File: src/rtl/led_pattern_rotator_if.sv
`default_nettype none
// ============================================================================
// Module   : led_pattern_rotator_if
// Brief    : Valid/ready load channel carrying a new base pattern into the
//            LED pattern rotator.
// Revision : 1.0 - initial release
// ============================================================================
interface led_pattern_rotator_if #(
  parameter int LED_WIDTH = 12
);

  logic                 load_valid;
  logic [LED_WIDTH-1:0] load_pattern;
  logic                 load_ready;

  // Pattern source side
  modport master (
    output load_valid,
    output load_pattern,
    input  load_ready
  );

  // Rotator side
  modport slave (
    input  load_valid,
    input  load_pattern,
    output load_ready
  );

endinterface
`default_nettype wire

File: src/rtl/led_pattern_rotator.sv
`default_nettype none
// ============================================================================
// Module   : led_pattern_rotator
// Brief    : Steps an N-bit LED pattern at a prescaled rate with rotate-left,
//            rotate-right, bounce and hold modes. A valid/ready channel loads
//            a new pattern at run time; step and wrap strobes are exported.
// Revision : 1.0 - initial release
// ============================================================================
module led_pattern_rotator #(
  parameter int                   LED_WIDTH    = 12,
  parameter logic [LED_WIDTH-1:0] BASE_PATTERN = 12'b000011101101,
  parameter int                   TICK_DIV     = 33554432
) (
  input  wire logic                 clk,
  input  wire logic                 rst,
  input  wire logic                 en,
  input  wire logic [1:0]           mode,
  led_pattern_rotator_if.slave      load,
  output logic      [LED_WIDTH-1:0] led,
  output logic                      step_pulse,
  output logic                      wrap_pulse
);

  // --------------------------------------------------------------------------
  // Derived constants
  // --------------------------------------------------------------------------
  localparam int PCNT_W = $clog2(TICK_DIV);
  localparam int POS_W  = $clog2(LED_WIDTH);

  localparam logic [PCNT_W-1:0] c_PCNT_LAST = PCNT_W'(TICK_DIV - 1);
  localparam logic [PCNT_W-1:0] c_PCNT_ONE  = PCNT_W'(1);
  localparam logic [POS_W-1:0]  c_POS_LAST  = POS_W'(LED_WIDTH - 1);
  localparam logic [POS_W-1:0]  c_POS_ONE   = POS_W'(1);

  localparam logic [1:0] c_MODE_LEFT   = 2'b00;
  localparam logic [1:0] c_MODE_RIGHT  = 2'b01;
  localparam logic [1:0] c_MODE_BOUNCE = 2'b10;

  // Two-state control FSM: RUN steps the pattern, LOAD commits a new one
  localparam logic [0:0] c_ST_RUN  = 1'b0;
  localparam logic [0:0] c_ST_LOAD = 1'b1;

  // --------------------------------------------------------------------------
  // State
  // --------------------------------------------------------------------------
  logic [0:0]           r_state;
  logic                 r_load_ready;
  logic [LED_WIDTH-1:0] r_hold;
  logic [PCNT_W-1:0]    r_pcnt;
  logic [POS_W-1:0]     r_pos;
  logic                 r_dir;
  logic [LED_WIDTH-1:0] r_led;
  logic                 r_step_pulse;
  logic                 r_wrap_pulse;

  // --------------------------------------------------------------------------
  // Decode
  // --------------------------------------------------------------------------
  logic                 w_in_run;
  logic                 w_tick;
  logic                 w_accept;
  logic                 w_step;
  logic [LED_WIDTH-1:0] w_rotl;
  logic [LED_WIDTH-1:0] w_rotr;
  logic [POS_W-1:0]     w_pos_inc;
  logic [POS_W-1:0]     w_pos_dec;
  logic [LED_WIDTH-1:0] w_next_led;
  logic [POS_W-1:0]     w_next_pos;
  logic                 w_next_dir;
  logic                 w_wrap;

  assign w_in_run = (r_state == c_ST_RUN);
  assign w_tick   = w_in_run && en && (r_pcnt == c_PCNT_LAST);
  assign w_accept = w_in_run && load.load_valid && r_load_ready;
  // An accepted load swallows a coincident tick: the pattern is about to be
  // replaced, so stepping it would only produce a misleading strobe.
  assign w_step   = w_tick && !w_accept;

  assign w_rotl = {r_led[LED_WIDTH-2:0], r_led[LED_WIDTH-1]};
  assign w_rotr = {r_led[0], r_led[LED_WIDTH-1:1]};

  // Explicit modular wrap so non-power-of-two widths stay in range
  assign w_pos_inc = (r_pos == c_POS_LAST) ? '0 : (r_pos + c_POS_ONE);
  assign w_pos_dec = (r_pos == '0) ? c_POS_LAST : (r_pos - c_POS_ONE);

  // Select the next pattern, position and bounce direction for a step
  always_comb begin
    w_next_led = r_led;
    w_next_pos = r_pos;
    w_next_dir = r_dir;
    case (mode)
      c_MODE_LEFT: begin
        w_next_led = w_rotl;
        w_next_pos = w_pos_inc;
      end
      c_MODE_RIGHT: begin
        w_next_led = w_rotr;
        w_next_pos = w_pos_dec;
      end
      c_MODE_BOUNCE: begin
        if (!r_dir) begin
          w_next_led = w_rotl;
          w_next_pos = w_pos_inc;
          if (w_pos_inc == c_POS_LAST) begin
            w_next_dir = 1'b1;
          end
        end else begin
          w_next_led = w_rotr;
          w_next_pos = w_pos_dec;
          if (w_pos_dec == '0) begin
            w_next_dir = 1'b0;
          end
        end
      end
      default: begin
        // Hold: pattern, position and direction stay put
        w_next_led = r_led;
        w_next_pos = r_pos;
        w_next_dir = r_dir;
      end
    endcase
  end

  // A wrap is only a transition into position 0, never sitting at 0
  assign w_wrap = (r_pos != '0) && (w_next_pos == '0);

  // --------------------------------------------------------------------------
  // Sequential logic
  // --------------------------------------------------------------------------

  // Control FSM and registered ready; ready stays low for the first cycle
  // after reset and for the whole LOAD cycle
  always_ff @(posedge clk) begin
    if (rst) begin
      r_state      <= c_ST_RUN;
      r_load_ready <= 1'b0;
    end else begin
      case (r_state)
        c_ST_RUN: begin
          if (w_accept) begin
            r_state      <= c_ST_LOAD;
            r_load_ready <= 1'b0;
          end else begin
            r_load_ready <= 1'b1;
          end
        end
        c_ST_LOAD: begin
          r_state      <= c_ST_RUN;
          r_load_ready <= 1'b1;
        end
        default: begin
          r_state      <= c_ST_RUN;
          r_load_ready <= 1'b0;
        end
      endcase
    end
  end

  // Capture the offered pattern on the accept edge so the source is free
  // to change it immediately after the handshake
  always_ff @(posedge clk) begin
    if (rst) begin
      r_hold <= BASE_PATTERN;
    end else if (w_accept) begin
      r_hold <= load.load_pattern;
    end
  end

  // Prescaler: counts enabled cycles, wraps on a tick, clears on commit
  always_ff @(posedge clk) begin
    if (rst) begin
      r_pcnt <= '0;
    end else if (r_state == c_ST_LOAD) begin
      r_pcnt <= '0;
    end else if (!w_accept) begin
      if (w_tick) begin
        r_pcnt <= '0;
      end else if (en) begin
        r_pcnt <= r_pcnt + c_PCNT_ONE;
      end
    end
  end

  // Pattern datapath: commit a loaded pattern or apply one step
  always_ff @(posedge clk) begin
    if (rst) begin
      r_led <= BASE_PATTERN;
      r_pos <= '0;
      r_dir <= 1'b0;
    end else if (r_state == c_ST_LOAD) begin
      r_led <= r_hold;
      r_pos <= '0;
      r_dir <= 1'b0;
    end else if (w_step) begin
      r_led <= w_next_led;
      r_pos <= w_next_pos;
      r_dir <= w_next_dir;
    end
  end

  // Strobes coincide with the first cycle the stepped pattern is visible
  always_ff @(posedge clk) begin
    if (rst) begin
      r_step_pulse <= 1'b0;
      r_wrap_pulse <= 1'b0;
    end else begin
      r_step_pulse <= w_step;
      r_wrap_pulse <= w_step && w_wrap;
    end
  end

  // --------------------------------------------------------------------------
  // Outputs
  // --------------------------------------------------------------------------
  assign led             = r_led;
  assign step_pulse      = r_step_pulse;
  assign wrap_pulse      = r_wrap_pulse;
  assign load.load_ready = r_load_ready;

endmodule
`default_nettype wire

File: src/flat_wrapper.sv
// flat-port wrapper written by rule: the top's interface ports become plain ports
module led_pattern_rotator_flat 
#(
  parameter int                   LED_WIDTH    = 12,
  parameter logic [LED_WIDTH-1:0] BASE_PATTERN = 12'b000011101101,
  parameter int                   TICK_DIV     = 33554432
)
  (clk, rst, en, mode, led, step_pulse, wrap_pulse, load_load_valid, load_load_pattern, load_load_ready);
  led_pattern_rotator_if #(.LED_WIDTH(LED_WIDTH)) load_i ();
  input  wire logic clk;
  input  wire logic rst;
  input  wire logic en;
  input  wire logic [1:0] mode;
  output logic      [LED_WIDTH-1:0] led;
  output logic step_pulse;
  output logic wrap_pulse;
  input wire logic [$bits(load_i.load_valid)-1:0] load_load_valid;
  input wire logic [$bits(load_i.load_pattern)-1:0] load_load_pattern;
  output wire logic [$bits(load_i.load_ready)-1:0] load_load_ready;
  assign load_i.load_valid = load_load_valid;
  assign load_i.load_pattern = load_load_pattern;
  assign load_load_ready = load_i.load_ready;
  led_pattern_rotator #(.LED_WIDTH(LED_WIDTH), .BASE_PATTERN(BASE_PATTERN), .TICK_DIV(TICK_DIV)) u_core (.clk(clk), .rst(rst), .en(en), .mode(mode), .load(load_i), .led(led), .step_pulse(step_pulse), .wrap_pulse(wrap_pulse));
endmodule
File: config.mk
export PLATFORM = ihp-sg13g2
export DESIGN_NAME = led_pattern_rotator_flat
export DESIGN_NICKNAME = d
export VERILOG_FILES = /design/src/rtl/led_pattern_rotator_if.sv /design/src/rtl/led_pattern_rotator.sv /design/src/flat_wrapper.sv
export SDC_FILE = /design/constraint.sdc
export NUM_CORES = 1
export LEC_CHECK = 0
export ABC_AREA = 1
export BUFFER_PORTS_ARGS = -buffer_cell sg13g2_buf_2
export CAP_MARGIN = 10
export CORE_ASPECT_RATIO = 1.4
export CORE_UTILIZATION = 63
export CTS_CLUSTER_DIAMETER = 100
export DETAILED_ROUTE_END_ITERATION = 8
export PLACE_DENSITY_LB_ADDON = 0.2
export SYNTH_ARGS = -nofsm -noshare
export SYNTH_HDL_FRONTEND = slang
export SYNTH_SLANG_ARGS = --single-unit
File: constraint.sdc
create_clock -name clk -period 3.6 [get_ports clk]
set_input_delay 0.18 -clock clk [delete_from_list [all_inputs] [get_ports clk]]
set_output_delay 0.18 -clock clk [all_outputs]
set_load 0.005 [all_outputs]
# Word-level counts from Yosys, hierarchy flattened
# Cells that the tools add are included.
word_totals:
  out_inout_bits: 15
  word_cells: 56
  in_bits: 18
  ff_bits: 58
op_classes:
  eq_ne: 5
  addsub: 3
  n_mux: 17
  n_bitwise: 2
  reduce_logical: 20
op_table:
  columns: ["operator", "n"]
  rows:
  - ["two-way mux 25 bit", 2]
  - ["two-way mux 12 bit", 3]
  - ["one-hot mux 12 bit (3 select lines)", 1]
  - ["adder 25 x 1 -> 25 bit (second input constant)", 1]
  - ["== test 25 bit (second input constant)", 1]
  - ["logical NOT 4 bit", 3]
  - ["two-way mux 4 bit", 3]
  - ["one-hot mux 4 bit (3 select lines)", 1]
  - ["== test 4 bit (second input constant)", 2]
  - ["nonzero test 4 bit", 2]
  - ["logical AND 1 bit", 7]
  - ["AND reduction 2 bit", 3]
  - ["two-way mux 1 bit", 5]
  - ["adder 4 x 1 -> 4 bit (second input constant)", 1]
  - ["one-hot mux 1 bit (2 select lines)", 2]
  - ["nonzero test 2 bit", 2]
  - ["subtractor 4 x 1 -> 4 bit (second input constant)", 1]
  - ["== test 2 x 1 -> 1 bit (second input constant)", 1]
  - ["== test 2 bit (second input constant)", 1]
  - ["logical NOT 2 bit", 1]
  - ["inverter 1 bit", 2]
  - ["OR reduction 2 bit", 1]
  - ["logical NOT 1 bit", 1]

# Logic depth before layout (Yosys ltp)
# Gate-level depths: netlist of the first run.
logic_depth:
  ltp_word: 7
  mapped_depth: 16

# Worst setup path before layout of the first run
# No wires, ideal clock.
synth_path:
  kind: "register to register"
  from: "register u_core.r_state"
  to: "register u_core.r_led[0], in the netlist u_core.led[0]"
  setup_slack_ns: 2.176
  n_path_buf: 2
  setup_time_ns: 0.126
  path_stages_with_launch: 14
  t_arrival_ns: 1.298
  cell_sequence: "dfrbpq_1 buf_8 inv_4 nor2b_1 nor2b_2 nand2_2 nor2_1 nand4_1 nor3_2 nand4_1 buf_2 nor2_1 nor2_1 o21ai_1"
synth_between:
  elab_chain_len: 7
  elab_cells_between_ends: 11
  cone_classes: "1 x mux; 1 x bitwise; 9 x reduce/logical"
synth_rtl:
  columns: ["item", "line_no", "source"]
  rows:
  - ["from (decl)", "led_pattern_rotator.sv:46", "logic [0:0] r_state;"]
  - ["from (signal assigned)", "led_pattern_rotator.sv:135", "r_state <= c_ST_RUN;"]
  - ["from (signal assigned)", "led_pattern_rotator.sv:141", "r_state <= c_ST_LOAD;"]
  - ["from (signal assigned)", "led_pattern_rotator.sv:148", "r_state <= c_ST_RUN;"]
  - ["inverter 1 bit", "led_pattern_rotator.sv:72", "assign w_in_run = (r_state == c_ST_RUN);"]
  - ["logical AND 1 bit (2 in a row)", "led_pattern_rotator.sv:74", "assign w_accept = w_in_run && load.load_valid && r_load_ready;"]
  - ["logical NOT 1 bit", "led_pattern_rotator.sv:77", "assign w_step = w_tick && !w_accept;"]
  - ["logical AND 1 bit", "led_pattern_rotator.sv:77", null]
  - ["nonzero test 2 bit (no source line)", null, null]
  - ["AND reduction 2 bit (no source line)", null, null]
  - ["to (signal assigned)", "led_pattern_rotator.sv:191", "r_led <= r_hold;"]
  - ["to (signal assigned)", "led_pattern_rotator.sv:195", "r_led <= w_next_led;"]
  - ["to (decl)", "led_pattern_rotator.sv:52", "logic [LED_WIDTH-1:0] r_led;"]
# Several ways; a longest one is shown, not always the timed one.
# A chain may end at the register's enable or synchronous reset.

# Worst setup path in the final report of the first run
layout_path:
  from: "register u_core.r_state"
  to: "register u_core.r_led[10], in the netlist u_core.led[10]"
# Same word-level chain as after synthesis.

==> results of run 1 <==
-- worst max-delay path by stage --
| stage | to | slack, ps |
|---|---|---|
| 2_1_floorplan | u_core.led[0] | 2180 |
| 3_3_place_gp | u_core.led[4] | 1770 |
| 3_5_place_dp | u_core.led[10] | 1670 |
| 4_1_cts | u_core.led[10] | 1650 |
| 5_1_grt | u_core.led[10] | 1430 |
| 6_report | u_core.led[10] | 1620 |
-- stage by stage --
step                      instance area, sq um  utilization, %
after CTS                                 6530            79.3
after global placement                    6100            74.1
after global routing                      6560            79.7
final                                     6560            79.7
after detailed placement                  6100            74.1
after floorplan                           5840               -
-- layout by cell type, fill, tap and decap left out, types with 3 or more instances in the layout --
master    netlist  layout
a21oi_1        25      25
a22oi_1         9       9
and2_1          3       3
buf_1          12      16
buf_2           1      32
buf_8           2      16
dfrbpq_1       58      58
inv_1          55      61
nand2_1        46      46
nand2_2         4       4
nand2b_1        3       3
nand3_1        19      19
nand4_1         4       4
nor2_1         49      49
nor2b_1         5       5
nor2b_2         5       5
nor3_1         28      28
nor3_2          3       3
nor4_1          4       4
o21ai_1        25      25
tiehi           1      58
-- routing by layer --
metal	wire length (um)	vias up	track usage, %	share of wire [%]
Metal5	6	-	0	0.064
Metal4	545	3	0.111	5.8
Metal3	3290	103	10.7	35
Metal2	5560	1150	24.9	59
Metal1	-	1418	-	-
-- critical path: stages, from the launching register on --
cell and delay [ps]:
dfrbpq_1 270, inv_4 70, nor2b_1 90, nor2b_2 80, nand2_2 100, nor2_1 100
nand4_1 170, nor3_2 140, nand4_1 330, nand2_2 160, buf_1 190, nand2_1 80
a21oi_1 80
-- synthesized netlist by cell type (3+ instances only) --
| cell | count | area, sq um |
|---|---|---|
| nor2_1 | 49 | 356 |
| a21oi_1 | 25 | 227 |
| nand2b_1 | 3 | 27.2 |
| nand4_1 | 4 | 43.5 |
| nor3_1 | 28 | 254 |
| buf_1 | 12 | 87.1 |
| o21ai_1 | 25 | 227 |
| nor3_2 | 3 | 49.0 |
| inv_1 | 55 | 299 |
| nand2_2 | 4 | 43.5 |
| nand3_1 | 19 | 172 |
| nor2b_2 | 5 | 63.5 |
| nor4_1 | 4 | 43.5 |
| dfrbpq_1 | 58 | 2840 |
| nand2_1 | 46 | 334 |
| and2_1 | 3 | 27.2 |
| nor2b_1 | 5 | 45.4 |
| a22oi_1 | 9 | 97.6 |
-- state kept, by name, summed over array words and instances (netlist names) --
signal and cells:
u_core.wrap_pulse 1, u_core.r_state 1, u_core.load.load_ready 1, u_core.r_dir 1, u_core.step_pulse 1, u_core.led 12
u_core.r_hold 12, u_core.r_pos 4, u_core.r_pcnt 25
-- power by group --
group          switching, W  internal (W)   total, W
registers        0.00000611      0.000874   0.000880
logic             0.0000457     0.0000260  0.0000717
clock network      0.000183      0.000339   0.000522
total              0.000234       0.00124    0.00147
-- timing repair --
action	4_1_cts	5_1_grt
endpoints found under the hold margin	0	2
resized for setup	0	0
hold buffers	0	2
-- cells by family (layout without fill, tap and decap cells) --
logic type / count (synthesis) / count (layout)
AOI/OAI and AO/OA: 61 / 61
other: 1 / 58
and+or+nand+nor: 175 / 175
DFF: 58 / 58
buffers and inverters: 72 / 130
muxes: 1 / 1
xor gates and xnor gates: 2 / 2
-- final cells by class --
cell class                      instances  area, sq um
Fill cell                             348         1670
Multi-Input combinational cell        239         2110
Tie cell                               58          421
Sequential cell                        58         2840
Clock inverter                          6         32.7
Inverter                               57          321
Clock buffer                           17          392
Timing Repair Buffer                   50          439
==> metrics.md, run 1 <==
| Metric | Value |
|---|---|
| Mapped Avg Cell Area | `14.7 sq um` |
| Well tap count | `0` |
| Max Cap Violations | `0` |
| Max frequency | `504 MHz` |
| HPWL after DPL | `7.37 mm` |
| Most common flop cell mapped by yosys | `dfrbpq_1` |
| Simple-gate portion of the synthesized area | `27.4%` |
| Later-pin clock latency in the skew report | `330 ps` |
| Post-Place Cells | `460` |
| Core area | `8230 sq um` |
| Maximum number of pins on one net before global-route repair | `17` |
| Root buf cell | `buf_4` |
| Flop2flop setup slack | `1620 ps` |
| Normalized max-slew margin | `86.4%` |
| Die height | `145 um` |
| Number of rows in the core area | `28` |
| XOR/XNOR share of the synthesized area | `0.535%` |
| Number of instances in the synthesized netlist | `370` |
| First-pass GRT wire length | `15.5 mm` |
| Cell Area, Synth | `5430 sq um` |
| Total routing usage reported by global routing | `8.58%` |
| Compound-cell area share of the yosys netlist | `10.7%` |
| Clock Tree Buf Depth | `2` |
| Count of unique library cells instantiated by Yosys | `27` |
| Worst hold path startpoint | `load_load_pattern[1]` |
| Number of nets with antenna violations after routing | `0` |
| Depth of the worst register-to-register path | `12` |
| Sum of negative setup slack | `0 ps` |
| Mux share of post-synthesis cell area | `0.334%` |
| Post-CTS Repair Setup Buffers | `0` |
| Overall die area | `16400 sq um` |
| Number of search-and-repair iterations in the first detailed-routing pass | `4` |
| Number of max-fanout violations in the final report | `1` |
| Total setup violations reported at the end of the flow | `0` |
| Number of failing hold endpoints at the final stage | `0` |
| Start point of the critical path | `u_core.r_state` |
| Final weighted congestion in routability-driven placement | `0.472` |
| Final critical delay including setup and external delays | `1980 ps` |
| Status | `finished with violations` |
| Clock slew at the register clock pins of the worst setup and hold paths | `30 ps` |
| IO buf count | `32` |
| Worst hold slack | `21.3 ps` |
| Worst-case hold path end point | `u_core.r_hold[1]` |
| Final count of pins violating max slew | `0` |
| Growth of design area from synthesis to finish | `20.9%` |
| Number of top-level pins | `33` |
| DR vias | `2674` |
| Worst clock skew | `2.63 ps` |
| Inserted Diodes | `0` |
| # H-tree levels | `4` |
| Final standard cell count with taps included and fillers excluded | `485` |
| Drt via density | `5.51` |
| Register bit total from synthesis | `58` |
| Instance count along the most critical hold path | `3` |
| Starting density of the core | `65.9%` |
| Final Cycle Share | `55.1%` |
| First DRT Iteration DRCs | `195` |
| CTS tree | `built` |
| CP Data Required Time | `3800 ps` |
| Yosys warns | `1` |
| Final setup margin | `1620 ps` |
| Routed wire per std cell | `19.4 um` |
| Signal arrival time at the worst endpoint | `2180 ps` |
| CP Capture Type | `flip-flop` |
| Hold WC Path Type | `in -> reg` |
| Critical path class | `reg -> reg` |
| Power density over cell area | `225 nW/um^2` |
| Number of global-route vias before repair | `2596` |
| GRT overflow | `0` |
| Fraction of final layout cells sized beyond drive strength 1 | `13.0%` |
| Setup WS pre-CTS | `1670 ps` |
| Sum of internal, switching and leakage power | `0.00147 W` |
| Failing checks | `max-fanout violations` |
| Worst-Margin Slew | `341 ps` |
| Worst reg2reg startpoint | `u_core.r_state` |
| Remaining DRCs | `0` |
| Routed WL | `9.40 mm` |
| Net count, final | `499` |
| Startpoint class of the critical path | `flip-flop` |
| Maximum vdd ir drop | `2.98 mV` |
| Count of clock tree sinks | `58` |
| Num CTS Buffers | `17` |
| Setup repair after global routing missed its margin | `false` |
| Die W | `113 um` |
| Leakage | `140 nW` |
| Number of antenna violations at the first check in global routing | `0` |
| Largest family of logic cells by synthesized area | `simple AND/OR/NAND/NOR gates` |
| Sequential area share after synthesis | `52.4%` |
| Endpoint of the worst-slack reg-to-reg timing path | `u_core.led[10]` |
| Max Fanout on Critical Path | `8` |
Note: power is estimated with default switching activity, not from simulation.
==> inputs of run 2 (changes only) <==
--- a/config.mk
+++ b/config.mk
@@ -9,7 +9,7 @@
 export BUFFER_PORTS_ARGS = -buffer_cell sg13g2_buf_2
 export CAP_MARGIN = 10
 export CORE_ASPECT_RATIO = 1.4
-export CORE_UTILIZATION = 63
+export CORE_UTILIZATION = 58
 export CTS_CLUSTER_DIAMETER = 100
 export DETAILED_ROUTE_END_ITERATION = 8
 export PLACE_DENSITY_LB_ADDON = 0.2
==> constraint.sdc (replaced) <==
create_clock -name clk -period 1.85 [get_ports clk]
set_input_delay 0.0925 -clock clk [delete_from_list [all_inputs] [get_ports clk]]
set_output_delay 0.0925 -clock clk [all_outputs]
set_load 0.005 [all_outputs]
==> metrics.md, run 2 (synthesis results as in run 1) <==
| Metric | Value |
|---|---|
| Worst reg2reg startpoint | `u_core.r_pcnt[0]` |
| Worst clock skew | `4.97 ps (+2.35 ps)` |
| Most frequent cells in the layout | `inv_1 (61), dfrbpq_1 (58), tiehi (58)` |
| Clock slew at the register clock pins of the worst setup and hold paths | `30 ps (about the same)` |
| Startpoint class of the critical path | `flip-flop` |
| DR vias | `2714 (+1.5%)` |
| Die W | `117 um (+2.9%)` |
| Maximum number of pins on one net before global-route repair | `17 (unchanged)` |
| Most common cell after layout, fill and taps aside | `inv_1` |
| Fraction of final layout cells sized beyond drive strength 1 | `14.1% (+1.1 points)` |
| Power density over cell area | `425 nW/um^2 (+89%)` |
| Final count of pins violating max slew | `0 (unchanged)` |
| Failing checks | `max-fanout violations` |
| Net count, final | `512 (+2.6%)` |
| Sum of internal, switching and leakage power | `0.00288 W (+96%)` |
| Setup repair after global routing missed its margin | `false` |
| Maximum vdd ir drop | `4.75 mV (+60%)` |
| Endpoint of the worst-slack reg-to-reg timing path | `u_core.led[5]` |
| IO buf count | `32 (unchanged)` |
| Number of global-route vias before repair | `2619 (+0.89%)` |
| Routed WL | `9.47 mm (+0.74%)` |
| Final critical delay including setup and external delays | `1650 ps (-334 ps)` |
| Number of search-and-repair iterations in the first detailed-routing pass | `4 (unchanged)` |
| Status | `finished with violations` |
| Max Fanout on Critical Path | `8 (unchanged)` |
| Number of antenna violations at the first check in global routing | `0 (unchanged)` |
| Total routing usage reported by global routing | `8.25% (-0.33 points)` |
| Well tap count | `0 (unchanged)` |
| Start point of the critical path | `u_core.r_pcnt[0]` |
| Final weighted congestion in routability-driven placement | `0.477 (+1.1%)` |
| Instance count along the most critical hold path | `3 (unchanged)` |
| Max Cap Violations | `0 (unchanged)` |
| Critical path class | `reg -> reg` |
| CP Capture Type | `flip-flop` |
| Total setup violations reported at the end of the flow | `0 (unchanged)` |
| Clock Tree Buf Depth | `2 (unchanged)` |
| Post-Place Cells | `462 (+0.43%)` |
| Post-CTS Repair Setup Buffers | `0 (unchanged)` |
| Overall die area | `17400 sq um (+6.2%)` |
| GRT overflow | `0 (unchanged)` |
| Root buf cell | `buf_4` |
| Sum of negative setup slack | `0 ps (unchanged)` |
| Core area | `8890 sq um (+8.0%)` |
| Number of max-fanout violations in the final report | `1 (unchanged)` |
| Hold WC Path Type | `in -> reg` |
| Num CTS Buffers | `17 (unchanged)` |
| Normalized max-slew margin | `85.3% (-1.1 points)` |
| Remaining DRCs | `0 (unchanged)` |
| Signal arrival time at the worst endpoint | `1850 ps (-330 ps)` |
| Worst hold path startpoint | `load_load_valid` |
| Depth of the worst register-to-register path | `11 (-1)` |
| Starting density of the core | `61.0% (-4.9 points)` |
| Most flop-heavy register | `u_core.r_pcnt` |
| Growth of design area from synthesis to finish | `25.1%` |
| Setup WS pre-CTS | `188 ps (-1480 ps)` |
| CP Data Required Time | `2050 ps (-1750 ps)` |
| Number of top-level pins | `33 (unchanged)` |
| Later-pin clock latency in the skew report | `330 ps (about the same)` |
| Final standard cell count with taps included and fillers excluded | `498 (+2.7%)` |
| # H-tree levels | `4 (unchanged)` |
| Final Cycle Share | `89.1% (+34 points)` |
| Final setup margin | `201 ps (-1420 ps)` |
| Number of failing hold endpoints at the final stage | `0 (unchanged)` |
| Max frequency | `607 MHz (+20%)` |
| CTS tree | `built` |
| Number of flip-flops under the largest register name | `25 (unchanged)` |
| Count of clock tree sinks | `58 (unchanged)` |
| HPWL after DPL | `7.30 mm (-1.0%)` |
| Slowest cell delay on critical path | `200 ps (-130 ps)` |
| Die height | `149 um (+3.2%)` |
| Crit path to | `u_core.led[5]` |
| First-pass GRT wire length | `15.8 mm (+1.9%)` |
| Drt via density | `5.45 (-1.2%)` |
| First DRT Iteration DRCs | `199 (+2.1%)` |
| Sequence of cells on the critical path | `nand2_1 -> nor3_2 -> nand2_2 -> nor2_1 -> nand4_1 -> nor3_2 -> nand4_1 -> buf_2 -> buf_2 -> nand3_1 -> nand3_1` |
| Routed wire per std cell | `19.0 um (-1.9%)` |
| Inserted Diodes | `0 (unchanged)` |
| Leakage | `170 nW (+21%)` |
| Worst-Margin Slew | `368 ps (+26.6 ps)` |
| Number of rows in the core area | `29 (+3.6%)` |
| Critical-path top delay cell | `dfrbpq_1` |
| Flop2flop setup slack | `200 ps (-1420 ps)` |
| Number of nets with antenna violations after routing | `0 (unchanged)` |
run 2: power breakdown:
group / total (W) / internal, W / switching, W
registers: 0.00171 / 0.00170 / 0.0000114
clock network: 0.00102 / 0.000659 / 0.000358
logic: 0.000155 / 0.0000653 / 0.0000902
run 2: critical path, delay by kind of cell (launching register included):
| family | cells | cell delay, ps |
|---|---|---|
| buffers and inverters | 2 | 260 |
| flip-flops | 1 | 200 |
| AND/OR/NAND/NOR | 9 | 1070 |
run 2: timing repair:
item                                   CTS  global route
hold buffers                            13             0
setup endpoints to repair                0             4
endpoints found under the hold margin   13             0
gates resized for setup                  0             4
run 2: how the worst min path moves through the flow:
stage                        endpoint  slack, ps
detailed placement   u_core.r_hold[8]        260
finish                 u_core.r_state         40
floorplan           u_core.r_hold[10]        190
global placement     u_core.r_hold[8]        260
global route             u_core.r_dir         40
CTS                      u_core.r_dir         40
run 2: layout make-up:
class	count	area (sq um)
flip-flops and latches	58	2840
multi-input cells	239	2120
fillers	400	2110
repair buffers	63	659
tie cells	58	421
clock buffers	17	392
inverters	57	321
clock inverters	6	32.7
run 2: per-layer routing:
layer	up-vias	part of all wire [%]	wire, um	global-route usage [%]
Metal4	0	8.2	776	0.224
Metal2	1164	56	5300	24.9
Metal1	1441	-	-	-
Metal3	109	36	3390	10.1
Metal5	-	0	0	0
run 2: stage by stage:
step	hold WS [ps]	area [sq um]	utilization, %
after floorplan	192	5840	-
after global placement	262	6140	69.0
after detailed placement	263	6140	69.0
after CTS	36.0	6770	76.2
after global routing	36.6	6790	76.3
final	36.7	6790	76.3
